## config.mk

```make
export PLATFORM = ihp-sg13g2
export DESIGN_NAME = cond_sum_adder_scheduler
export DESIGN_NICKNAME = d
export VERILOG_FILES = /design/src/rtl/cond_sum_adder_scheduler.sv
export SDC_FILE = /design/constraint.sdc
export NUM_CORES = 1
export LEC_CHECK = 0
export BUFFER_PORTS_ARGS = -buffer_cell sg13g2_buf_2
export CAP_MARGIN = 40
export CORE_MARGIN = 25
export CORE_UTILIZATION = 48
export CTS_CLUSTER_SIZE = 7
export DETAILED_ROUTE_END_ITERATION = 7
export GPL_TIMING_DRIVEN = 0
export PLACE_DENSITY = 0.78
export SYNTH_ARGS = -nofsm -noshare
export SYNTH_HDL_FRONTEND = slang
export SYNTH_SLANG_ARGS = --single-unit
```

## constraint.sdc

```tcl
create_clock -name clk -period 0.99 [get_ports clk]
set_input_delay 0.1485 -clock clk [delete_from_list [all_inputs] [get_ports clk]]
set_output_delay 0.1485 -clock clk [all_outputs]
set_load 0.01 [all_outputs]
```

## src/rtl/cond_sum_adder_scheduler.sv

```systemverilog
// cond_sum_adder_scheduler
//
// Round-robin arbiter and byte-serial sequencer that shares one registered
// 8-bit conditional-sum adder between two requesters. Each accepted request is
// a W-bit addition (W = 8*NBYTES). It is issued one byte per cycle to the
// external adder, and the adder's registered carry feeds the next byte.
//
// Ports
//   clk                  clock shared with the external adder
//   rst                  asynchronous reset, active low
//   req0_valid/ready     requester 0 handshake (ready is combinational)
//   req0_a/b/cin         requester 0 operands and carry-in
//   req1_valid/ready     requester 1 handshake (ready is combinational)
//   req1_a/b/cin         requester 1 operands and carry-in
//   add_a/add_b/add_cin  byte and carry presented to the adder
//   add_sum/add_cout     adder registered result (1-cycle latency)
//   res_valid/ready      result handshake
//   res_id               requester that owns the result
//   res_sum/res_cout     W-bit sum and final carry-out
//   busy                 operation in flight (RUN or RESP)
module cond_sum_adder_scheduler #(
  parameter int NBYTES = 4
) (
  input  logic                clk,
  input  logic                rst,
  input  logic                req0_valid,
  output logic                req0_ready,
  input  logic [8*NBYTES-1:0] req0_a,
  input  logic [8*NBYTES-1:0] req0_b,
  input  logic                req0_cin,
  input  logic                req1_valid,
  output logic                req1_ready,
  input  logic [8*NBYTES-1:0] req1_a,
  input  logic [8*NBYTES-1:0] req1_b,
  input  logic                req1_cin,
  output logic [7:0]          add_a,
  output logic [7:0]          add_b,
  output logic                add_cin,
  input  logic [7:0]          add_sum,
  input  logic                add_cout,
  output logic                res_valid,
  input  logic                res_ready,
  output logic                res_id,
  output logic [8*NBYTES-1:0] res_sum,
  output logic                res_cout,
  output logic                busy
);

  localparam int W  = 8 * NBYTES;
  localparam int IW = $clog2(NBYTES + 1);
  localparam logic [IW-1:0] IDX_ZERO = {IW{1'b0}};
  localparam logic [IW-1:0] IDX_LAST = IW'(NBYTES);

  typedef enum logic [1:0] {
    IDLE = 2'd0,
    RUN  = 2'd1,
    RESP = 2'd2
  } state_t;

  state_t        state_r;
  logic [IW-1:0] idx_r;
  logic          last_r;
  logic [W-1:0]  op_a_r;
  logic [W-1:0]  op_b_r;
  logic          cin_r;
  logic          res_valid_r;
  logic          res_id_r;
  logic [W-1:0]  res_sum_r;
  logic          res_cout_r;
  logic          busy_r;

  logic          grant_s;
  logic          ready0_s;
  logic          ready1_s;
  logic          hs_s;
  logic [W-1:0]  sel_a_s;
  logic [W-1:0]  sel_b_s;
  logic          sel_cin_s;
  logic [7:0]    add_a_s;
  logic [7:0]    add_b_s;
  logic          add_cin_s;
  logic [W+7:0]  cat_s;

  // Arbitration: a lone requester wins; under contention the one not served last wins.
  always_comb begin
    grant_s = 1'b0;
    if (req0_valid && req1_valid) begin
      grant_s = ~last_r;
    end else if (req1_valid) begin
      grant_s = 1'b1;
    end else begin
      grant_s = 1'b0;
    end
    // Gating with rst keeps both readies low while reset is asserted.
    ready0_s = rst && (state_r == IDLE) && req0_valid && !grant_s;
    ready1_s = rst && (state_r == IDLE) && req1_valid && grant_s;
    hs_s     = ready0_s || ready1_s;
    if (grant_s) begin
      sel_a_s   = req1_a;
      sel_b_s   = req1_b;
      sel_cin_s = req1_cin;
    end else begin
      sel_a_s   = req0_a;
      sel_b_s   = req0_b;
      sel_cin_s = req0_cin;
    end
  end

  // Adder drive: the operand registers shift down one byte per RUN cycle, so byte k sits at [7:0].
  always_comb begin
    add_a_s   = 8'd0;
    add_b_s   = 8'd0;
    add_cin_s = 1'b0;
    if ((state_r == RUN) && (idx_r < IDX_LAST)) begin
      add_a_s = op_a_r[7:0];
      add_b_s = op_b_r[7:0];
      // Byte 0 uses the request carry; later bytes chain the adder's registered carry.
      if (idx_r == IDX_ZERO) begin
        add_cin_s = cin_r;
      end else begin
        add_cin_s = add_cout;
      end
    end else begin
      add_a_s   = 8'd0;
      add_b_s   = 8'd0;
      add_cin_s = 1'b0;
    end
  end

  // Result bytes enter from the top, so after NBYTES captures byte 0 sits at [7:0].
  assign cat_s = {add_sum, res_sum_r};

  // Control FSM together with operand, result and status registers.
  always_ff @(posedge clk or negedge rst) begin
    if (!rst) begin
      state_r     <= IDLE;
      idx_r       <= IDX_ZERO;
      last_r      <= 1'b1;
      op_a_r      <= {W{1'b0}};
      op_b_r      <= {W{1'b0}};
      cin_r       <= 1'b0;
      res_valid_r <= 1'b0;
      res_id_r    <= 1'b0;
      res_sum_r   <= {W{1'b0}};
      res_cout_r  <= 1'b0;
      busy_r      <= 1'b0;
    end else begin
      case (state_r)
        IDLE: begin
          if (hs_s) begin
            op_a_r   <= sel_a_s;
            op_b_r   <= sel_b_s;
            cin_r    <= sel_cin_s;
            res_id_r <= grant_s;
            last_r   <= grant_s;
            idx_r    <= IDX_ZERO;
            busy_r   <= 1'b1;
            state_r  <= RUN;
          end
        end
        RUN: begin
          idx_r  <= idx_r + IW'(1);
          op_a_r <= op_a_r >> 4'd8;
          op_b_r <= op_b_r >> 4'd8;
          // The adder result for byte k-1 appears one cycle after it was issued.
          if (idx_r != IDX_ZERO) begin
            res_sum_r <= cat_s[W+7:8];
          end
          if (idx_r == IDX_LAST) begin
            res_cout_r  <= add_cout;
            res_valid_r <= 1'b1;
            state_r     <= RESP;
          end
        end
        RESP: begin
          if (res_ready) begin
            res_valid_r <= 1'b0;
            busy_r      <= 1'b0;
            state_r     <= IDLE;
          end
        end
        default: begin
          state_r     <= IDLE;
          idx_r       <= IDX_ZERO;
          res_valid_r <= 1'b0;
          busy_r      <= 1'b0;
        end
      endcase
    end
  end

  assign req0_ready = ready0_s;
  assign req1_ready = ready1_s;
  assign add_a      = add_a_s;
  assign add_b      = add_b_s;
  assign add_cin    = add_cin_s;
  assign res_valid  = res_valid_r;
  assign res_id     = res_id_r;
  assign res_sum    = res_sum_r;
  assign res_cout   = res_cout_r;
  assign busy       = busy_r;

endmodule

```

## Word-level counts from Yosys, hierarchy flattened

Index checks and enable logic that the tools add are counted.

| cells by class | value |
|---|---|
| bitwise logic cells | 4 |
| $add $sub $neg | 1 |
| equal/unequal tests | 6 |
| order comparisons | 1 |
| reduce and logical (&&, ||, !) cells | 21 |
| muxes and demuxes | 24 |

Operators with widths:

| cell | count |
|---|---|
| $mux W32 | 4 |
| $pmux W32 S2 | 2 |
| $mux W8 | 2 |
| $reduce_and A2 Y1 | 5 |
| $pmux W3 S3 | 1 |
| $reduce_and A3 Y1 | 3 |
| $mux W1 | 8 |
| $logic_and A1 B1 Y1 | 7 |
| $mux W2 | 3 |
| $pmux W1 S3 | 2 |
| $pmux W2 S3 | 1 |
| $ne A2 B2 Y1 const B | 2 |
| $not A1 Y1 | 4 |
| $add A3 B1 Y3 const B | 1 |
| $eq A3 B3 Y1 const B | 1 |
| $logic_not A3 Y1 | 1 |
| $lt A3 B3 Y1 const B | 1 |
| $mux W3 | 1 |
| $reduce_bool A3 Y1 | 1 |
| $eq A2 B1 Y1 const B | 1 |
| $eq A2 B2 Y1 const B | 1 |
| $logic_not A2 Y1 | 1 |
| $ne A2 B1 Y1 const B | 1 |
| $reduce_bool A2 Y1 | 1 |
| other kinds (2) | 2 |

| storage, ports and cells | value |
|---|---|
| register bits after elaboration | 107 |
| word-level logic and storage cells | 68 |
| input port bits | 144 |
| output and inout port bits | 55 |

## Longest topological paths before layout

Gate-level depths: netlist of the first run.

| logic depth | value |
|---|---|
| depth after elaboration | 7 |
| depth in mapped cells | 8 |

## Worst setup path before layout of the first run

OpenSTA, ideal clock, no wires.

| timing | value |
|---|---|
| kind | register -> register |
| start point | register state_r[1] |
| end point | register res_sum_r[10] (netlist: res_sum[10]) |
| setup slack | 8 ps |
| library setup time | 122 ps |
| arrival | 860 ps |
| cell stages (with the launch flop) | 6 |
| clock period less this slack | 982 ps |
| required time | 868 ps |
| cells stage by stage | dfrbpq_1 -> buf_16 -> nand2b_2 -> a21oi_2 -> buf_8 -> mux2_1 |

| between the ends | value |
|---|---|
| word-level cells in the longest chain between the ends | 2 |

RTL lines:

| element | RTL line | text |
|---|---|---|
| from (decl) | 60 | `state_t state_r;` |
| from (signal assigned) | 136 | `state_r <= IDLE;` |
| from (signal assigned) | 158 | `state_r <= RUN;` |
| from (signal assigned) | 172 | `state_r <= RESP;` |
| $eq A2 B1 Y1 | 148 | `case (state_r)` |
| $reduce_and A2 Y1 (no line) | - |  |
| to (signal assigned) | 144 | `res_sum_r <= {W{1'b0}};` |
| to (signal assigned) | 167 | `res_sum_r <= cat_s[W+7:8];` |
| to (decl) | 68 | `logic [W-1:0] res_sum_r;` |

Every way passes these cells.
A chain may end at the register's enable or synchronous reset.

## Final worst setup path of the first run

| timing | value |
|---|---|
| start point | register last_r |
| end point | output port req0_ready |

| between the ends | value |
|---|---|
| word-level cells in the longest chain between the ends | 4 |

RTL lines:

| element | RTL line | text |
|---|---|---|
| from (decl) | 62 | `logic last_r;` |
| from (signal assigned) | 155 | `last_r <= grant_s;` |
| $not A1 Y1 | 88 | `grant_s = ~last_r;` |
| $mux W1 | 87 | `if (req0_valid && req1_valid) begin` |
| $logic_not A1 Y1 | 95 | `ready0_s = rst && (state_r == IDLE) && req0_valid && !grant_s;` |
| $logic_and A1 B1 Y1 | 95 |  |
| to (decl) | 27 | `output logic req0_ready,` |

Every way passes these cells.

==> results of run 1 <==
[per-layer routing]
metal	share of wire	GRT usage
Metal5	0.00052	0
Metal2	0.51	0.2244
Metal4	0.028	0.0008471
Metal3	0.46	0.1641
[power groups by stage]
| stage | registers [W] | clock network, W | logic [W] |
|---|---|---|---|
| floorplan | 0.00902 | 0 | 0.00492 |
| global placement | 0.00902 | 0 | 0.00718 |
| detailed placement | 0.00906 | 0 | 0.00768 |
| CTS | 0.00904 | 0.00373 | 0.0104 |
| global route | 0.00920 | 0.00391 | 0.0119 |
| finish | 0.00907 | 0.00372 | 0.0112 |
[area by class of cell]
type                       count  area [um2]
buffer                        46       930.8
clock buffer                  17       749.3
clock inverter                 5       27.22
fill                         910        6071
inverter                       5       32.66
multi-input combinational    479        5249
sequential                   107        5247
timing repair buffer         309        4053
[final timing paths]
check                                             from                       to  slack (ns)  cells past startpoint
worst min-delay path                        add_sum[4]  res_sum[28]$_DFFE_PN0P_        0.04                      2
max in group asynchronous                          rst    op_a_r[1]$_DFFE_PN0P_        0.06                      4
worst max-delay path                last_r$_DFFE_PN1P_               req0_ready       -0.35                      8
min in group asynchronous                          rst  res_sum[29]$_DFFE_PN0P_        0.17                      2
worst min register to register  op_b_r[19]$_DFFE_PN0P_   op_b_r[19]$_DFFE_PN0P_        0.28                      2
worst max register to register      last_r$_DFFE_PN1P_   op_a_r[22]$_DFFE_PN0P_       -0.34                     10
[through the flow]
step	instance area, um2	total power, W	utilization
finish	16290	0.02403	0.7285
global route	16290	0.02506	0.7285
global placement	12900	0.01620	0.5771
floorplan	11110	0.01395	-
detailed placement	13370	0.01674	0.5979
CTS	15820	0.02313	0.7074
[flip-flops by register name (all words and copies together) (netlist names), 2 cells and up]
name / cells
op_a_r: 32
state_r: 2
res_sum: 32
idx_r: 3
op_b_r: 32
[cell families (layout without fill, tap and decap cells)]
logic type,count (synthesis),after routing,synth area share
mux,100,100,0.1633
simple gates,248,248,0.1715
buf+inv,54,382,0.06370
flops,107,107,0.4719
compound gates,131,131,0.1295
[critical path: stages, from the launching register on]
cell,delay [ns]
dfrbpq_2,0.19
o21ai_1,0.14
buf_2,0.13
buf_8,0.08
buf_16,0.06
buf_16,0.06
buf_16,0.06
nor2b_2,0.09
buf_2,0.09
[layout by cell type, fill, tap and decap left out, drive strengths merged]
cell type / instances
o21ai: 59
mux2: 100
nor2b: 3
a21o: 67
dfrbpq: 107
nand2: 102
and2: 36
nand2b: 3
nor2: 100
a21oi: 4
buf: 372
inv: 10
a22oi: 1
or2: 1
nand3: 3
[repair_timing]
item / 4_1_cts / 5_1_grt
hold buffers: 0 / 0
endpoints found under the setup margin: 134 / 122
gates resized for setup: 183 / 54
pin swaps: 51 / 14
setup buffers: 42 / 20
cloned: 0 / 0
==> flow_summary.toml, run 1 <==
[sta]
timing.slew.headroom = 0.8944
rsz0062_at_grt = "true"
skew_ns = 0.005374
timing.final.crit_share = 1.354
hold_viol = 0
slew_violations = 0
finalSetupViolations = 120
whs_ns = 0.04347
timing.final.ws_setup_ns = -0.3502
worst_slew_pin_slew_ns = 0.2647
min_period_ns = 1.340
final.setup.tns_ns = -26.57
fanout_violations = 1
fmax_mhz = 746.2

[pwr]
switchingPower_w = 0.006463
seqPwrFrac = 0.377
p_comb_frac = 0.468
p_leak_nw = 560.3
p_clk_frac = 0.155
swShare = 0.2690
powerDensity_nw_per_um2 = 1475
vdd_ir_drop_max_mv = 15.64
intPower_w = 0.01756

[synthesis]
ys_seq_area_frac = 0.4719
synth_cell_types = 24
synth_area_leader_cell = "dfrbpq_1"
yosys.area.top_type_share = 0.4719
synth.top_cells.by_area = "dfrbpq_1, mux2_1, a21o_1"
syn_area_per_cell_um2 = 17.36
yosysMostFrequentCell = "dfrbpq_1"
syn_inst = 640
synth-seq-cells = 107
syn_area_um2 = 11110
synthTopCellsByCount = "dfrbpq_1, nand2_1, mux2_1"
synth-warning-count = 1
synth_nets = 784
ys.flop_type = "dfrbpq_1"

[global_route]
grt_overflow = 0
grt_max_degree = 17
grt_pass1_wl_um = 44470
track_usage = 0.09582
grt_pass1_vias = 6009
antenna_found_initial = 0

[detailed_routing]
vias_per_cell = 5.761
routed_wl_um = 30790
drc_errors = 0
wl_metal2_um = 15610
route.metal3.wl_um = 14300
ant_nets = 0
wl_per_cell_um = 31.81
detailroute.wirelength.metal4_um = 864
first_pass_iters = 4
vias = 5577
drt-initial-drc-count = 280

[clock_tree]
cts_max_level = 4
clk_pin_slew_worst_paths_ns = 0.03
cts_buffer_depth = 2
cts_tree = "done"
cts-root-buf = "buf_8"
insertion_delay_ns = 0.30
clock-sinks = 107
cts_buffers = 17

[final_layout]
layout-drive-gt1-share = 0.3605
finalNonFillerCells = 968
nets = 1109
diodes = 0
syn_to_final_growth_pct = 46.65

[outcome]
status = "complete, but fails checks"
violations = "max-fanout violations, negative setup slack"

[place]
port_buffers = 198
place_hpwl_um = 23190
dp_slack_ns = -1.073
dp.cells = 902
gp_congestion = 0.5857

[min_path]
hold_class = "in2reg"

[floorplanning]
die_h_um = 202.1
die_w_um = 202.1
dieArea_um2 = 40850
std_cell_rows = 39
core_area_um2 = 22360
start_util = 0.4968
nWellTaps = 0
io_pins = 199

[setup_path]
critPathKind = "reg2out"
crit_path_end_kind = "output pin"
crit_path_max_fanout = 3
crit_required_ns = 0.84
cp-start-kind = "register"
arrival_ns = 1.19

[run]
cap_violations = 0
No activity file was read; power rests on OpenSTA's default activity.
==> run 2: changes to the inputs <==
ABC_AREA = 1   (was unset)
CORE_UTILIZATION = 49   (was 48)
==> run 2 against run 1 <==
Against the previous run: the run still ends with max-fanout violations, negative setup slack unresolved; die area grew 5.0%; non-clock buffer count is 17 higher; via count grew 16%; sequential power is 6.3% higher; cell count grew 18%; synthesized cell count increased by 25%; count of clock-buffer cells in the layout did not move; critical path depth increased by 2; global-route usage rose by 0.62 points; clock power hardly changed; total power grew 27%; fmax up 1.2%; critical endpoint is now add_a[5]; highest routed layer is now Metal4.
==> flow_summary.toml, run 2 <==
[outcome]
status = "complete, but fails checks"
violations = "max-fanout violations, negative setup slack"

[clock_tree]
cts_buffer_depth = 2
cts_tree = "done"
clock-sinks = 107
cts-root-buf = "buf_8"
insertion_delay_ns = 0.30
clk_pin_slew_worst_paths_ns = 0.03
cts_max_level = 4
cts_buffers = 17

[synthesis]
synth-warning-count = 1
synth_area_leader_cell = "dfrbpq_1"
ys_seq_area_frac = 0.4335
synth.top_cells.by_area = "dfrbpq_1, nand2_2, nand2_1"
yosysMostFrequentCell = "nand2_2"
synth-seq-cells = 107
syn_area_per_cell_um2 = 15.11
yosys.area.top_type_share = 0.4335
synth_nets = 944
syn_inst = 800
syn_area_um2 = 12090
synth_cell_types = 24
synthTopCellsByCount = "nand2_2, nand2_1, dfrbpq_1"
ys.flop_type = "dfrbpq_1"

[place]
placed_area_um2 = 14400
dp.cells = 1068
place_hpwl_um = 25580
port_buffers = 197
gp_congestion = 0.5731

[pwr]
swShare = 0.3137
p_leak_nw = 612.8
seqPwrFrac = 0.317
vdd_ir_drop_max_mv = 24.35
intPower_w = 0.02090
powerDensity_nw_per_um2 = 1740
p_clk_frac = 0.121
switchingPower_w = 0.009553
p_comb_frac = 0.562

[setup_path]
arrival_ns = 1.18
cp-start-kind = "register"
crit_required_ns = 0.84
crit_path_max_fanout = 8
critPathKind = "reg2out"
crit_path_end_kind = "output pin"

[detailed_routing]
ant_nets = 0
drc_errors = 0
drt-initial-drc-count = 283
vias = 6445
vias_per_cell = 5.654
routed_wl_um = 34090
wl_per_cell_um = 29.90
first_pass_iters = 4

[sta]
skew_ns = 0.009899
slew_violations = 0
rsz0062_at_grt = "true"
timing.slew.headroom = 0.8894
timing.final.ws_setup_ns = -0.3342
whs_ns = 0.02937
timing.final.crit_share = 1.338
min_period_ns = 1.324
finalSetupViolations = 122
final.setup.tns_ns = -28.96
fmax_mhz = 755.2
fanout_violations = 1
worst_slew_pin_slew_ns = 0.2772
hold_viol = 0

[floorplanning]
io_pins = 199
dieArea_um2 = 42880
nWellTaps = 0
std_cell_rows = 41
core_area_um2 = 24250
start_util = 0.4986
die_w_um = 207.1
die_h_um = 207.1

[global_route]
track_usage = 0.1020
grt_pass1_wl_um = 48790
antenna_found_initial = 0
grt_max_degree = 17
grt_pass1_vias = 6751
grt_overflow = 0

[min_path]
hold_class = "in2reg"

[final_layout]
finalNonFillerCells = 1140
finish.instance_area_um2 = 17500
nets = 1281
finish.utilization = 0.7215
syn_to_final_growth_pct = 44.72
final_common_cell = "buf_2"
fill_cells = 1075
diodes = 0
layout-drive-gt1-share = 0.5035
final_cell_mix = "buf_2, nand2_2, nand2_1"

[run]
cap_violations = 0
run 2: area by class of cell:
cell class / instances / area, um2 / area share
multi-input combinational: 611 / 5951 / 0.3401
sequential: 107 / 5245 / 0.2998
timing repair buffer: 318 / 4171 / 0.2384
buffer: 54 / 1179 / 0.06740
clock buffer: 17 / 749.3 / 0.04282
inverter: 28 / 174.2 / 0.009954
clock inverter: 5 / 27.22 / 0.001555
run 2: cells by family (layout without fill, tap and decap cells):
| group | count (synthesis) | after routing | synth area share |
|---|---|---|---|
| AND/OR/NAND/NOR | 549 | 549 | 0.4262 |
| flip-flops | 107 | 107 | 0.4335 |
| buffers and inverters | 82 | 422 | 0.09124 |
| AO/OA/AOI/OAI | 60 | 60 | 0.04607 |
| multiplexers | 2 | 2 | 0.003001 |
run 2: what timing repair did:
action / in CTS / in global routing
pin swaps: 45 / 43
endpoints found under the setup margin: 120 / 126
setup buffers: 50 / 8
hold buffers: 0 / 2
hold endpoints to repair: 0 / 2
resized for setup: 210 / 58
run 2: layer usage:
layer | global-route usage | routed length (um) | vias to the layer above
Metal2 | 0.2566 | 18470 | 2974
Metal3 | 0.1596 | 14380 | 176
Metal4 | 0.002491 | 1231 | 0
Metal5 | 0 | 0 | -
Metal1 | - | - | 3295
run 2: per-stage QoR:
stage	power (W)	setup slack, ns
after floorplan	0.01726	0.02281
after global placement	0.02006	-1.334
after detailed placement	0.02101	-1.347
after CTS	0.02898	-0.2908
after global routing	0.03189	-0.4230
final	0.03045	-0.3342
run 2: power by group through the flow:
stage / Clock [W] / Sequential [W] / Combinational, W
after floorplan: 0 / 0.00961 / 0.00766
after global placement: 0 / 0.00957 / 0.0105
after detailed placement: 0 / 0.00962 / 0.0114
after CTS: 0.00373 / 0.00958 / 0.0157
after global routing: 0.00389 / 0.00977 / 0.0182
final: 0.00370 / 0.00964 / 0.0171
run 2: worst max-delay path, stage by stage, from the launching register on:
cell	delay, ns
dfrbpq_2	0.20
inv_2	0.03
nor2_2	0.07
buf_8	0.10
inv_8	0.02
nor2_2	0.07
inv_2	0.06
buf_8	0.09
buf_16	0.08
nor2b_1	0.05
buf_2	0.09
run 2: final timing paths:
kind | from | end | slack (ns) | depth (start not counted)
max | state_r[0]$_DFFE_PN0P_ | add_a[5] | -0.33 | 10
min | add_sum[0] | res_sum[24]$_DFFE_PN0P_ | 0.03 | 3
max reg2reg | state_r[0]$_DFFE_PN0P_ | op_b_r[27]$_DFFE_PN0P_ | -0.32 | 12
min reg2reg | op_a_r[3]$_DFFE_PN0P_ | op_a_r[3]$_DFFE_PN0P_ | 0.28 | 2
max in group asynchronous | rst | op_a_r[13]$_DFFE_PN0P_ | 0.09 | 4
min in group asynchronous | rst | op_b_r[30]$_DFFE_PN0P_ | 0.24 | 2
==> run 3: changes to the inputs <==
--- a/config.mk
+++ b/config.mk
@@ -11,3 +11,4 @@
 export CORE_MARGIN = 25
-export CORE_UTILIZATION = 49
+export CORE_UTILIZATION = 50
+export CTS_BUF_LIST = sg13g2_buf_2
 export CTS_CLUSTER_SIZE = 7
@@ -15,3 +16,3 @@
 export GPL_TIMING_DRIVEN = 0
-export PLACE_DENSITY = 0.78
+export PLACE_DENSITY = 0.8
 export SYNTH_ARGS = -nofsm -noshare
==> constraint.sdc (replaced) <==
create_clock -name clk -period 0.99 [get_ports clk]
set_input_delay 0.099 -clock clk [delete_from_list [all_inputs] [get_ports clk]]
set_output_delay 0.099 -clock clk [all_outputs]
set_load 0.01 [all_outputs]
==> run 3 against run 2 <==
Against the previous run: the flow still finishes with violations (max-fanout violations, negative setup slack); via count up 7.7%; worst setup slack worse by 0.063 ns; first-iteration DRC count up 17%; worst hold slack worse by 0.0060 ns; sequential power down 0.9%; critical path type is now reg2reg; largest power group unchanged; highest routed layer is now Metal5.
==> flow_summary.toml, run 3 (synthesis results as in run 2) <==
[setup_path]
crit_path_max_fanout = 8
crit_path_end_kind = "register"
critPathSlowestCell = "dfrbpq_1"
crit_chain = "inv_2 -> buf_4 -> nand2_2 -> buf_2 -> buf_4 -> buf_2 -> buf_2 -> nand3b_1 -> nand3_1 -> nand2_1 -> nand2_2 -> nand2_2"
arrival_ns = 1.63
crit_required_ns = 1.24
cpPeakStageDelay_ns = 0.22
cp-start-kind = "register"
critPathKind = "reg2reg"

[final_layout]
final_cell_mix = "buf_2, nand2_2, nand2_1"
fill_cells = 940
layout-drive-gt1-share = 0.4778
finalNonFillerCells = 1193
multi_input_area_um2 = 5890
diodes = 0
finish.utilization = 0.7553
final_common_cell = "buf_2"
nets = 1334
seqCellArea_um2 = 5245
syn_to_final_growth_pct = 46.43

[floorplanning]
start_util = 0.5158
die_w_um = 205.5
std_cell_rows = 40
dieArea_um2 = 42230
nWellTaps = 0
die_h_um = 205.5
core_area_um2 = 23440
io_pins = 199

[min_path]
hold_class = "in2reg"

[clock_tree]
clock-sinks = 107
cts_tree = "done"
cts_buffers = 17
cts-root-buf = "buf_2"
cts_max_level = 4
clk_pin_slew_worst_paths_ns = 0.09
cts_buffer_depth = 2
insertion_delay_ns = 0.35

[place]
port_buffers = 197
place_hpwl_um = 25240
gp_congestion = 0.5802
dp.cells = 1069

[global_route]
grt_max_degree = 17
antenna_found_initial = 0
grt_overflow = 0
grt_pass1_wl_um = 52050
grt_pass1_vias = 7093
track_usage = 0.1092

[pwr]
powerDensity_nw_per_um2 = 1628
p_comb_frac = 0.624
seqPwrFrac = 0.331
switchingPower_w = 0.009498
p_leak_nw = 557.7
swShare = 0.3294
power.total_w = 0.02883
p_clk_frac = 0.045
intPower_w = 0.01933
vdd_ir_drop_max_mv = 26.41

[sta]
min_period_ns = 1.387
rsz0062_at_grt = "true"
timing.slew.headroom = 0.8949
slew_violations = 0
final.setup.tns_ns = -35.13
hold_viol = 0
fanout_violations = 1
finalSetupViolations = 126
worst_slew_pin_slew_ns = 0.2634
timing.final.ws_setup_ns = -0.3967
skew_ns = 0.01479
fmax_mhz = 721.1
timing.final.crit_share = 1.401

[detailed_routing]
ant_nets = 0
vias_per_cell = 5.821
vias = 6944
wl_per_cell_um = 30.39
drc_errors = 0
drt-initial-drc-count = 331
first_pass_iters = 4
routed_wl_um = 36250

[outcome]
violations = "max-fanout violations, negative setup slack"
status = "complete, but fails checks"

[run]
cap_violations = 0
run 3: final timing paths:
path	from	cells past startpoint	slack [ns]	end
worst min register to register	busy$_DFFE_PN0P_	2	0.30	busy$_DFFE_PN0P_
worst min-delay path	req0_cin	4	0.02	cin_r$_DFFE_PN0P_
worst max register to register	last_r$_DFFE_PN1P_	12	-0.40	op_a_r[7]$_DFFE_PN0P_
worst max-delay path	last_r$_DFFE_PN1P_	12	-0.40	op_a_r[7]$_DFFE_PN0P_
max in group asynchronous	rst	5	0.09	op_a_r[26]$_DFFE_PN0P_
min in group asynchronous	rst	2	0.14	op_a_r[23]$_DFFE_PN0P_
run 3: power by group through the flow:
stage	Sequential (W)	Clock [W]	Combinational, W
floorplan	0.00961	0	0.00766
global placement	0.00958	0	0.0104
detailed placement	0.00962	0	0.0113
CTS	0.00949	0.00131	0.0172
global route	0.00966	0.00146	0.0191
finish	0.00955	0.00130	0.0180
run 3: metrics by stage:
stage	worst slack (ns)	hold WS, ns	cell area (um2)
floorplan	0.02281	0.1960	12100
global placement	-1.246	0.2729	13890
detailed placement	-1.144	0.2757	14410
CTS	-0.3520	0.001106	17460
global route	-0.4764	0.005023	17700
finish	-0.3967	0.02334	17700
run 3: repair_timing:
| item | CTS | global route |
|---|---|---|
| setup buffers | 84 | 9 |
| pin swaps | 64 | 9 |
| hold buffers | 29 | 9 |
| endpoints found under the hold margin | 21 | 7 |
| resized for setup | 225 | 31 |
| endpoints found under the setup margin | 121 | 126 |
run 3: layer usage:
metal   share of wire  GRT usage  wire length, um
Metal2           0.53     0.2747            19210
Metal3           0.41     0.1610            14760
Metal4          0.062    0.01559             2235
Metal5         0.0012          0               44
run 3: cell type report:
type,instances,area share
inverters,28,0.01015
repair buffers,376,0.2948
plain buffers,49,0.05585
clock inverters,5,0.001537
clock buffers,17,0.008711
flip-flops and latches,107,0.2963
multi-input cells,611,0.3327
run 3: worst max-delay path: cells and delay by family (launching register included):
kind	cells	cell delay, ns
buffers and inverters	6	0.61
DFF	1	0.22
and+or+nand+nor	6	0.45
